<file path="src/rtl/dram_input_loader_if.sv">
// Avalon-MM read master bundle for the DRAM input loader.
// master: drives address/read/write/writedata; slave: drives waitrequest/readdata/readdatavalid.
interface dram_input_loader_if;
  logic        master_waitrequest;
  logic [31:0] master_address;
  logic        master_read;
  logic [31:0] master_readdata;
  logic        master_readdatavalid;
  logic        master_write;
  logic [31:0] master_writedata;

  modport master (
    input  master_waitrequest,
    input  master_readdata,
    input  master_readdatavalid,
    output master_address,
    output master_read,
    output master_write,
    output master_writedata
  );

  modport slave (
    output master_waitrequest,
    output master_readdata,
    output master_readdatavalid,
    input  master_address,
    input  master_read,
    input  master_write,
    input  master_writedata
  );
endinterface

</file>
<file path="src/rtl/dram_input_loader.sv">
// Copies num_words values from DRAM (Avalon burst of pipelined reads) into input SRAM 0..n-1.
// Ports: clk/reset, start/num_words/mem_baddr in, done/busy out, av (Avalon master), mem_* SRAM write.
module dram_input_loader #(
  parameter int ADDR_WIDTH      = 10,
  parameter int WORD_SIZE       = 16,
  parameter int CNT_WIDTH       = 16,
  parameter int MAX_OUTSTANDING = 4
) (
  input  logic                  clk,
  input  logic                  reset,
  input  logic                  start,
  input  logic [CNT_WIDTH-1:0]  num_words,
  input  logic [31:0]           mem_baddr,
  output logic                  done,
  output logic                  busy,
  dram_input_loader_if.master   av,
  output logic                  mem_write,
  output logic [WORD_SIZE-1:0]  mem_writedata,
  output logic [ADDR_WIDTH-1:0] mem_address
);

  typedef enum logic [1:0] {
    S_IDLE,
    S_RUN,
    S_DONE
  } state_t;

  localparam logic [CNT_WIDTH-1:0] MAXO =
    CNT_WIDTH'(MAX_OUTSTANDING);

  state_t                r_state;
  logic [31:0]           r_base;
  logic [CNT_WIDTH-1:0]  r_num;
  logic [CNT_WIDTH-1:0]  r_issued;
  logic [CNT_WIDTH-1:0]  r_returned;
  logic [CNT_WIDTH-1:0]  r_out;
  logic                  r_read;
  logic [31:0]           r_addr;
  logic                  r_done;
  logic                  r_busy;
  logic                  r_mw;
  logic [WORD_SIZE-1:0]  r_mdata;
  logic [ADDR_WIDTH-1:0] r_maddr;

  logic                  w_acc;
  logic                  w_ret;
  logic [CNT_WIDTH-1:0]  w_issued_n;
  logic [CNT_WIDTH-1:0]  w_out_n;
  logic                  w_unused;

  assign w_acc = r_read && !av.master_waitrequest;

  // Responses only count while copying and when one is owed.
  assign w_ret = (r_state == S_RUN) &&
                 av.master_readdatavalid &&
                 (r_out != '0);

  assign w_issued_n = r_issued + CNT_WIDTH'(w_acc);
  assign w_out_n    = r_out + CNT_WIDTH'(w_acc)
                            - CNT_WIDTH'(w_ret);

  assign w_unused = ^av.master_readdata[31:WORD_SIZE];

  always_ff @(posedge clk) begin
    if (reset) begin
      r_state    <= S_IDLE;
      r_base     <= '0;
      r_num      <= '0;
      r_issued   <= '0;
      r_returned <= '0;
      r_out      <= '0;
      r_read     <= 1'b0;
      r_addr     <= '0;
      r_done     <= 1'b0;
      r_busy     <= 1'b0;
      r_mw       <= 1'b0;
      r_mdata    <= '0;
      r_maddr    <= '0;
    end else begin
      r_mw   <= 1'b0;
      r_done <= 1'b0;
      unique case (r_state)
        S_IDLE: begin
          if (start) begin
            r_base     <= mem_baddr;
            r_num      <= num_words;
            r_issued   <= '0;
            r_returned <= '0;
            r_out      <= '0;
            r_busy     <= 1'b1;
            r_addr     <= mem_baddr << 2;
            if (num_words == '0) begin
              r_state <= S_DONE;
              r_done  <= 1'b1;
              r_read  <= 1'b0;
            end else begin
              r_state <= S_RUN;
              r_read  <= 1'b1;
            end
          end
        end
        S_RUN: begin
          r_issued <= w_issued_n;
          r_out    <= w_out_n;
          if (w_ret) begin
            r_mw       <= 1'b1;
            r_mdata    <= av.master_readdata[WORD_SIZE-1:0];
            r_maddr    <= r_returned[ADDR_WIDTH-1:0];
            r_returned <= r_returned + 1'b1;
          end
          // A stalled request keeps address and read frozen.
          if (!(r_read && av.master_waitrequest)) begin
            r_read <= (w_issued_n < r_num) &&
                      (w_out_n < MAXO);
            r_addr <= (r_base + 32'(w_issued_n)) << 2;
          end
          if (r_returned == r_num) begin
            r_state <= S_DONE;
            r_done  <= 1'b1;
            r_read  <= 1'b0;
          end
        end
        S_DONE: begin
          r_state <= S_IDLE;
          r_busy  <= 1'b0;
        end
        default: r_state <= S_IDLE;
      endcase
    end
  end

  assign av.master_address   = r_addr;
  assign av.master_read      = r_read;
  assign av.master_write     = 1'b0;
  assign av.master_writedata = '0;

  assign done          = r_done;
  assign busy          = r_busy;
  assign mem_write     = r_mw;
  assign mem_writedata = r_mdata;
  assign mem_address   = r_maddr;

endmodule

</file>
<file path="src/flat_wrapper.sv">
// flat-port wrapper written by rule: the top's interface ports become plain ports
module dram_input_loader_flat 
#(
  parameter int ADDR_WIDTH      = 10,
  parameter int WORD_SIZE       = 16,
  parameter int CNT_WIDTH       = 16,
  parameter int MAX_OUTSTANDING = 4
)
  (clk, reset, start, num_words, mem_baddr, done, busy, mem_write, mem_writedata, mem_address, av_master_waitrequest, av_master_readdata, av_master_readdatavalid, av_master_address, av_master_read, av_master_write, av_master_writedata);
  dram_input_loader_if av_i ();
  input  logic clk;
  input  logic reset;
  input  logic start;
  input  logic [CNT_WIDTH-1:0] num_words;
  input  logic [31:0] mem_baddr;
  output logic done;
  output logic busy;
  output logic mem_write;
  output logic [WORD_SIZE-1:0] mem_writedata;
  output logic [ADDR_WIDTH-1:0] mem_address;
  input wire logic [$bits(av_i.master_waitrequest)-1:0] av_master_waitrequest;
  input wire logic [$bits(av_i.master_readdata)-1:0] av_master_readdata;
  input wire logic [$bits(av_i.master_readdatavalid)-1:0] av_master_readdatavalid;
  output wire logic [$bits(av_i.master_address)-1:0] av_master_address;
  output wire logic [$bits(av_i.master_read)-1:0] av_master_read;
  output wire logic [$bits(av_i.master_write)-1:0] av_master_write;
  output wire logic [$bits(av_i.master_writedata)-1:0] av_master_writedata;
  assign av_i.master_waitrequest = av_master_waitrequest;
  assign av_i.master_readdata = av_master_readdata;
  assign av_i.master_readdatavalid = av_master_readdatavalid;
  assign av_master_address = av_i.master_address;
  assign av_master_read = av_i.master_read;
  assign av_master_write = av_i.master_write;
  assign av_master_writedata = av_i.master_writedata;
  dram_input_loader #(.ADDR_WIDTH(ADDR_WIDTH), .WORD_SIZE(WORD_SIZE), .CNT_WIDTH(CNT_WIDTH), .MAX_OUTSTANDING(MAX_OUTSTANDING)) u_core (.clk(clk), .reset(reset), .start(start), .num_words(num_words), .mem_baddr(mem_baddr), .done(done), .busy(busy), .av(av_i), .mem_write(mem_write), .mem_writedata(mem_writedata), .mem_address(mem_address));
endmodule
</file>
<file path="config.mk">
export PLATFORM = ihp-sg13g2
export DESIGN_NAME = dram_input_loader_flat
export DESIGN_NICKNAME = d
export VERILOG_FILES = /design/src/rtl/dram_input_loader_if.sv /design/src/rtl/dram_input_loader.sv /design/src/flat_wrapper.sv
export SDC_FILE = /design/constraint.sdc
export NUM_CORES = 1
export LEC_CHECK = 0
export ABC_AREA = 1
export BUFFER_PORTS_ARGS = -buffer_cell sg13g2_buf_2
export CORE_UTILIZATION = 34
export DETAILED_ROUTE_END_ITERATION = 10
export PLACE_DENSITY_LB_ADDON = 0.12
export SLEW_MARGIN = 5
export SYNTH_ARGS = -nofsm -noshare
export SYNTH_HDL_FRONTEND = slang
export SYNTH_SLANG_ARGS = --single-unit
</file>
<file path="constraint.sdc">
create_clock -name clk -period 7.2 [get_ports clk]
set_clock_uncertainty 0.2 [all_clocks]
set_input_delay 1.44 -clock clk [delete_from_list [all_inputs] [get_ports clk]]
set_output_delay 1.44 -clock clk [all_outputs]
set_load 0.03 [all_outputs]
</file>
==> run summary, run 1 <==
Crit path max-delay cell type: nand4_1
Period utilization: 60.76%
Status: complete, but fails checks
Chip width: 254.5 um
Critical Path RT: 7.25 ns
Worst r2r src: u_core.av.master_read
Ports: 180
Final number of max-transition violations: 0
Nets: 1605
Final Hold Viols: 0
Most frequent CP cell: nand4_1
Final Critical Period: 4.375 ns
Worst hold-check path type: flop to flop
Post-synth cell types: 31
Die area: 64780 um^2
Kind of critical path: input pin to flop
Commonest cells after routing, fill and taps aside: nand2_1 (157), dfrbpq_1 (156), tiehi (156)
Simple-Gate Fraction of Synth Area: 19.61%
Highest layer used for signal routing: Metal5
DRT iter0 DRCs: 309
Mean Syn Cell Area: 13.86 um^2
Design Power: 3042 uW
Unrepaired setup endpoints after global routing: false
# DRC: 0
Clock sink count: 156
Sequential fraction of the synthesis area: 46.65%
Xor and xnor area share after synthesis: 5.670%
Post-synthesis mux area share: 0%
Slew HR: 83.56%
Clock tree buffer depth: 3
WL Metal4: 268 um
Commonest non-fill, non-tap cell in the layout: nand2_1
Via-to-Cell Ratio: 5.277
Failing checks: fanout limit
Antenna-violating nets left: 0
Critical-path cell list: buf_2 -> inv_4 -> nand3_1 -> nor2_2 -> nand4_1 -> nand2b_2 -> nand3b_1 -> nand3b_1 -> inv_2 -> nand3_1 -> nor2_2 -> xor2_1 -> inv_2 -> nand2_2 -> nor2b_2 -> nand4_1 -> nand2_2 -> nand4_1 -> nor2_1 -> nand2_1 -> xnor2_1 -> o21ai_1 -> a21oi_1
Wire per inst: 23.33 um
Maximum clock rate: 228.6 MHz
Number of diodes: 0
R2r setup slk: 3.73 ns
Hold_sp: u_core.mem_writedata[8]
# setup viols final: 0
WP data arrival: 4.42 ns
HPWL after detailed placement: 28550 um
CTS tree: built
Pins over their fanout limit: 1
Post-synthesis register bit count: 156
Worst skew pair latency: 0.37 ns
Vias in the first global route: 8565
Cts hold-fix bufs: 0
Critical Path End Type: flop
Routed wire length: 35510 um
Worst R2R End: u_core.av.master_address[25]
Worst Hold Path EP: u_core.mem_writedata[8]
Slowest stage delay, CP: 0.28 ns
Post-synthesis compound-gate area fraction: 18.48%
Metal2 WL: 20680 um
VDD IR-drop max: 0.008422 V
CTS buffer count: 49
DR WL Metal3: 14550 um
Total core area: 47160 um^2
Max H-tree Level: 5
Yosys warns: 1
Hold Path Depth: 2
Vias: 8032
Setup bufs post-CTS: 0
Antenna violations before repair: 0
Worst-case reg-to-reg path depth: 21
Largest family of logic cells by synthesized area: simple AND/OR/NAND/NOR gates
GRT overflow: 0
Pin count of the biggest net entering global routing: 17
Die H: 254.5 um
Post-CTS sizing: 0
All-Layer GR Usage: 7.280%
Drt pass-1 iters: 4
Clock root buffer: buf_8
Initial Util: 34.74%
WHS: 0.08360 ns
Crit start category: input pin
PortBufs: 126
Mapped Cells: 1182
Reg clk slew, reported paths: 0.03 ns
RePlAce Congestion: 0.4690
FILL cells: 3014
FP Rows: 57
Crit-path max FO: 4
Layout Utilization: 42.84%
Power density over the cells: 150.6 nW/um^2
Mapped Area: 16380 um^2
MaxCap Viol Count: 0
Global-route wire length before repair: 55610 um
N_taps: 0
Share of cells above drive strength 1: 12.55%
Slew @ Worst Pin: 0.4123 ns
Area growth syn-to-layout: 23.30%
Leak Pwr: 1.765 uW
Setup TNS: 0 ns
## state kept, by name, indices dropped and copies added, names as in the netlist
name	cells
u_core.av.master_address	30
u_core.r_base	30
u_core.mem_writedata	16
u_core.r_issued	16
u_core.r_num	16
u_core.r_out	16
u_core.r_returned	16
u_core.mem_address	10
u_core.r_state	2
u_core.av.master_read	1
u_core.busy	1
u_core.done	1
u_core.mem_write	1
## per-stage QoR
step	cell area, um^2	setup slack (ns)	instances
2_1_floorplan	17760	3.159	1371
3_3_place_gp	18680	2.480	1469
3_5_place_dp	18680	2.428	1469
4_1_cts	20200	2.815	1522
5_1_grt	20200	2.405	1522
6_report	20200	2.825	1522
## where the power goes
group | switching [uW] | internal, uW | total, uW
Sequential | 49.4 | 1320 | 1370
Clock | 306 | 660 | 968
Combinational | 439 | 265 | 705
## worst max path at each step
stage / start / endpoint / slack (ns) / depth (start not counted)
after floorplan: av_master_waitrequest / u_core.av.master_address[25] / 3.16 / 23
after global placement: av_master_waitrequest / u_core.av.master_address[25] / 2.48 / 23
after detailed placement: av_master_waitrequest / u_core.av.master_address[25] / 2.43 / 23
after CTS: av_master_waitrequest / u_core.av.master_address[25] / 2.82 / 23
after global routing: av_master_waitrequest / u_core.av.master_address[30] / 2.40 / 23
final: av_master_waitrequest / u_core.av.master_address[25] / 2.83 / 23
## kinds of logic (layout without fill, tap and decap cells)
logic type / after synthesis / after routing
and+or+nand+nor: 392 / 392
AOI/OAI and AO/OA: 321 / 321
buffers and inverters: 247 / 398
DFF: 156 / 156
xor gates and xnor gates: 64 / 64
other: 2 / 191
## critical path, delay by kind of cell
kind	cells	cell delay (ns)
AOI/OAI and AO/OA	2	0.20
xor gates and xnor gates	2	0.33
buffers and inverters	4	0.24
and+or+nand+nor	15	2.21
## area by class of cell
type                    count  area (um^2)  area share [%]
tie cells                 191         1386           6.862
multi-input cells         777         7171           35.49
clock inverters             4        21.77          0.1078
inverters                 149        825.6           4.087
clock buffers              49         1504           7.446
repair buffers            196         1651           8.173
flip-flops and latches    156         7642           37.83
## Yosys cell counts
master / instances / area share [%]
tiehi: 1 / 0.044
nand2b_2: 1 / 0.089
nor4_1: 9 / 0.60
buf_1: 93 / 4.1
tielo: 1 / 0.044
and2_1: 5 / 0.28
nand2_1: 157 / 7.0
buf_4: 2 / 0.18
o21ai_1: 134 / 7.4
nand3b_1: 6 / 0.47
inv_1: 143 / 4.8
nand2_2: 3 / 0.20
a22oi_1: 24 / 1.6
nor2b_2: 1 / 0.078
nor3_1: 25 / 1.4
a21o_1: 20 / 1.6
inv_4: 1 / 0.066
inv_2: 5 / 0.22
xor2_1: 26 / 2.3
nand4_1: 15 / 1.0
buf_2: 3 / 0.17
a21oi_1: 143 / 7.9
nor2_2: 3 / 0.20
nor2b_1: 10 / 0.55
nor3_2: 2 / 0.20
nand3_1: 39 / 2.2
nand2b_1: 28 / 1.6
xnor2_1: 38 / 3.4
or2_1: 1 / 0.055
nor2_1: 87 / 3.9
dfrbpq_1: 156 / 47
## routing by layer
| layer | up-vias | track usage [%] |
|---|---|---|
| Metal5 | - | 0 |
| Metal4 | 4 | 0 |
| Metal3 | 58 | 11.27 |
| Metal2 | 3507 | 18.60 |
| Metal1 | 4463 | - |
No activity file was read; power rests on OpenSTA's default activity.
==> run 2, diff against run 1 <==
Clock period 7.2 ns to 4.1 ns, I/O delays scaled along.
==> run 2 against run 1 <==
  * The run still ends with fanout limit unresolved
  * Register-to-register slack worse by 3.0 ns
  * Largest power group unchanged
  * Via count hardly changed
  * First-iteration DRC count grew 11%
  * Hold slack got worse by 0.00062 ns
  * Sequential power up 75%
  * Sequential cell count unchanged
  * Global-route usage barely moved
  * Total power is 75% higher
  * Final cell count rose by 0.99%
  * Setup slack lost 2.3 ns
  * Clock power is 76% higher
==> run summary, run 2 (synthesis results as in run 1) <==
Status: complete, but fails checks
Failing checks: fanout limit
Number of diodes: 0
Finished Layout Cells: 1537
Psw: 1383 uW
Crit-path max FO: 5
Sw frac: 25.93%
Drt pass-1 iters: 4
Final Critical Period: 3.623 ns
Ports: 180
Reg clk slew, reported paths: 0.03 ns
Critical Path End Type: flop
Die H: 254.5 um
Global-route wire length before repair: 55280 um
Maximum clock rate: 276.0 MHz
Clock tree buffer depth: 3
Slew HR: 82.64%
Commonest non-fill, non-tap cell in the layout: nand2_1
Seq pwr share: 45.1%
Post-CTS sizing: 0
N_taps: 0
Crit start category: input pin
Period utilization: 88.37%
FP Rows: 57
Setup TNS: 0 ns
All-Layer GR Usage: 7.272%
Top delay family on crit path: simple AND/OR/NAND/NOR gates
Via-to-Cell Ratio: 5.225
Worst skew pair latency: 0.37 ns
Combinational share of power: 23.0%
Clock root buffer: buf_8
Area growth syn-to-layout: 23.98%
Clock network fraction of design power: 31.9%
Slowest stage delay, CP: 0.23 ns
Pin count of the biggest net entering global routing: 17
Crit path max-delay cell type: nand3b_1
Initial Util: 34.74%
RePlAce Congestion: 0.4696
Clock sink count: 156
CTS buffer count: 49
Final Hold Viols: 0
CTS tree: built
Final number of max-transition violations: 0
Total core area: 47160 um^2
Antenna-violating nets left: 0
Kind of critical path: input pin to flop
MaxCap Viol Count: 0
HPWL after detailed placement: 28670 um
Critical-path cell list: buf_2 -> inv_4 -> nand3_1 -> nor2_2 -> nand4_1 -> nand2b_2 -> nand3b_1 -> nand3b_1 -> inv_2 -> nand3_1 -> nor2_2 -> a21o_1 -> nand2_2 -> nand2_1 -> nor2b_1 -> nand4_1 -> nand2_2 -> nand3_1 -> nor3_2 -> nand4_1 -> nand3_1 -> nand2_1 -> a21oi_1
# setup viols final: 0
Vias in the first global route: 8489
GRT overflow: 0
Routed wire length: 35540 um
DRT iter0 DRCs: 342
Setup bufs post-CTS: 0
Leak Pwr: 1.745 uW
WP buf/inv: 3
Nets: 1620
Antenna violations before repair: 0
WP data arrival: 3.67 ns
R2r setup slk: 0.78 ns
Most frequent CP cell: nand3_1
Slew @ Worst Pin: 0.4354 ns
Worst hold-check path type: flop to flop
Max H-tree Level: 5
Vias: 8031
Cell-internal power: 3947 uW
Die area: 64780 um^2
# placed instances: 1484
Chip width: 254.5 um
Critical Path RT: 4.14 ns
PortBufs: 126
Unrepaired setup endpoints after global routing: false
Share of cells above drive strength 1: 12.49%
Cts hold-fix bufs: 0
Wire per inst: 23.12 um
VDD IR-drop max: 0.007279 V
Commonest cells after routing, fill and taps aside: nand2_1 (157), dfrbpq_1 (156), tiehi (156)
# DRC: 0
Pins over their fanout limit: 1
Power density over the cells: 262.5 nW/um^2
## run 2: cell type report
type	count	area, um^2
fill	3054	26850
sequential	156	7642
timing repair buffer	211	1762
clock buffer	49	1504
inverter	149	825.6
multi-input combinational	777	7171
tie	191	1386
clock inverter	4	21.77
## run 2: path summary, 6_finish.rpt
check                                 end  cells past startpoint                      from
min              u_core.mem_writedata[15]                      2  u_core.mem_writedata[15]
max          u_core.av.master_address[29]                     23     av_master_waitrequest
min reg2reg      u_core.mem_writedata[15]                      2  u_core.mem_writedata[15]
max reg2reg  u_core.av.master_address[29]                     21     u_core.av.master_read
## run 2: worst register-to-register path: cells and delay by family, from the launching register on
kind                   cells  stage delay, ns
AOI/OAI and AO/OA          2            0.21
and+or+nand+nor           18            2.51
buffers and inverters      1            0.06
DFF                        1            0.22
## run 2: stage by stage
stage	power (uW)	hold slack, ns	setup slack [ns]	util, %	instance area (um^2)
2_1_floorplan	3317	0.07623	0.6789	-	17760
3_3_place_gp	3662	0.07486	0.1749	39.84	18790
3_5_place_dp	3662	0.07802	0.1221	39.84	18790
4_1_cts	5384	0.08638	0.4896	43.07	20310
5_1_grt	5604	0.1003	0.09822	43.07	20310
6_report	5331	0.08298	0.4769	43.07	20310
## run 2: metal layers
| metal | vias to the layer above | global-route usage (%) | wire [um] |
|---|---|---|---|
| Metal1 | 4489 | - | - |
| Metal5 | - | 0 | 2 |
| Metal2 | 3499 | 18.76 | 20890 |
| Metal4 | 2 | 0 | 221 |
| Metal3 | 41 | 11.11 | 14420 |
## run 2: power groups by stage
stage / logic (uW) / registers [uW] / clock network [uW]
floorplan: 833 / 2480 / 0
detailed placement: 1240 / 2420 / 0
finish: 1230 / 2400 / 1700
global placement: 1240 / 2420 / 0
global route: 1380 / 2420 / 1800
CTS: 1240 / 2410 / 1730
==> run 3, diff against run 2 <==
Settings changed: CORE_ASPECT_RATIO set to 1.1, MAX_ROUTING_LAYER set to Metal4, SETUP_SLACK_MARGIN set to 0.3.
==> run 3 against run 2 <==
  * Critical endpoint is now u_core.av.master_address[26]
  * The run still ends with fanout limit unresolved
  * Sequential share of layout area decreased by 0.12 points
  * Highest routed layer is now Metal4
  * First-iteration DRC count increased by 5.8%
  * Final cell count increased by 0.52%
  * Largest power group unchanged
==> run summary, run 3 (synthesis results as in run 1) <==
Status: complete, but fails checks
Failing checks: fanout limit
Vias in the first global route: 8558
Setup TNS: 0 ns
Drt pass-1 iters: 4
Clock tree buffer depth: 3
All-Layer GR Usage: 9.959%
Chip width: 244.3 um
# DRC: 0
MaxCap Viol Count: 0
Share of cells above drive strength 1: 12.56%
Cts hold-fix bufs: 0
Finished Layout Cells: 1545
Slew @ Worst Pin: 0.4256 ns
CTS tree: built
Final number of max-transition violations: 0
Layout Utilization: 43.03%
Period utilization: 84.23%
Final Critical Period: 3.453 ns
Worst hold-check path type: flop to flop
Die H: 265.2 um
Worst skew pair latency: 0.38 ns
Power density over the cells: 261.2 nW/um^2
Ports: 180
Post-CTS sizing: 0
Clock sink count: 156
VDD IR-drop max: 0.007001 V
WP data arrival: 3.50 ns
Clock root buffer: buf_8
Setup bufs post-CTS: 0
GRT overflow: 0
Placed Area: 18810 um^2
Crit-path max FO: 6
Critical Path End Type: flop
HPWL after detailed placement: 28270 um
Post-route cell area: 20380 um^2
Die area: 64800 um^2
Global-route wire length before repair: 54490 um
Crit path max-delay cell type: nand4_1
CTS buffer count: 49
DRT iter0 DRCs: 362
Via-to-Cell Ratio: 5.232
Wire per inst: 22.76 um
Slew HR: 83.03%
Initial Util: 34.60%
Commonest non-fill, non-tap cell in the layout: nand2_1
Crit start category: input pin
FP Rows: 60
Pin count of the biggest net entering global routing: 17
Number of diodes: 0
Unrepaired setup endpoints after global routing: false
Max H-tree Level: 5
Area growth syn-to-layout: 24.39%
Final Hold Viols: 0
Top delay family on crit path: simple AND/OR/NAND/NOR gates
N_taps: 0
RePlAce Congestion: 0.6309
Nets: 1628
Critical Path RT: 4.15 ns
Slowest stage delay, CP: 0.20 ns
Design Power: 5324 uW
Routed wire length: 35170 um
Maximum clock rate: 289.6 MHz
Commonest cells after routing, fill and taps aside: nand2_1 (157), dfrbpq_1 (156), tiehi (156)
Pins over their fanout limit: 1
WP buf/inv: 5
Reg clk slew, reported paths: 0.03 ns
R2r setup slk: 0.93 ns
# setup viols final: 0
PortBufs: 126
Antenna violations before repair: 0
Total core area: 47360 um^2
Vias: 8084
Leak Pwr: 1.767 uW
Antenna-violating nets left: 0
# placed instances: 1486
Kind of critical path: input pin to flop
[run 3: changes by cell type in the layout (fill, tap and decap cells not counted), sizes merged]
cell / before / now
buf: 260 / 268
[run 3: tightest hold or removal path, stage by stage (launching register included)]
cell	delay [ns]
dfrbpq_1	0.17
inv_1	0.03
a21oi_1	0.05
[run 3: layout make-up]
type | instances | area (um^2)
multi-input cells | 777 | 7171
clock inverters | 4 | 21.77
clock buffers | 49 | 1504
tie cells | 191 | 1386
repair buffers | 219 | 1829
fillers | 3014 | 26980
flip-flops and latches | 156 | 7642
inverters | 149 | 825.6
[run 3: worst paths after layout]
kind,to,depth (start not counted),start
hold reg to reg,u_core.mem_address[8],2,u_core.mem_address[8]
hold / removal,u_core.mem_address[8],2,u_core.mem_address[8]
setup / recovery,u_core.av.master_address[26],25,av_master_waitrequest
setup reg to reg,u_core.av.master_address[26],23,u_core.av.master_read
[run 3: layer usage]
layer	global-route usage, %	vias up	routed length, um
Metal1	-	4500	-
Metal2	16.27	3522	17200
Metal3	12.78	62	17300
Metal4	0.1138	0	666
Metal5	-	-	0
[run 3: through the flow]
stage          setup slack, ns  hold slack (ns)
2_1_floorplan           0.6789          0.07623
3_3_place_gp            0.2306          0.07425
3_5_place_dp            0.1629          0.07737
4_1_cts                 0.5522          0.08556
5_1_grt                 0.2890           0.1014
6_report                0.6467          0.08242
[run 3: power by group]
part / internal [uW] / switching [uW]
Clock: 1160 / 540
Combinational: 467 / 748
Sequential: 2320 / 88.4
Total: 3950 / 1380
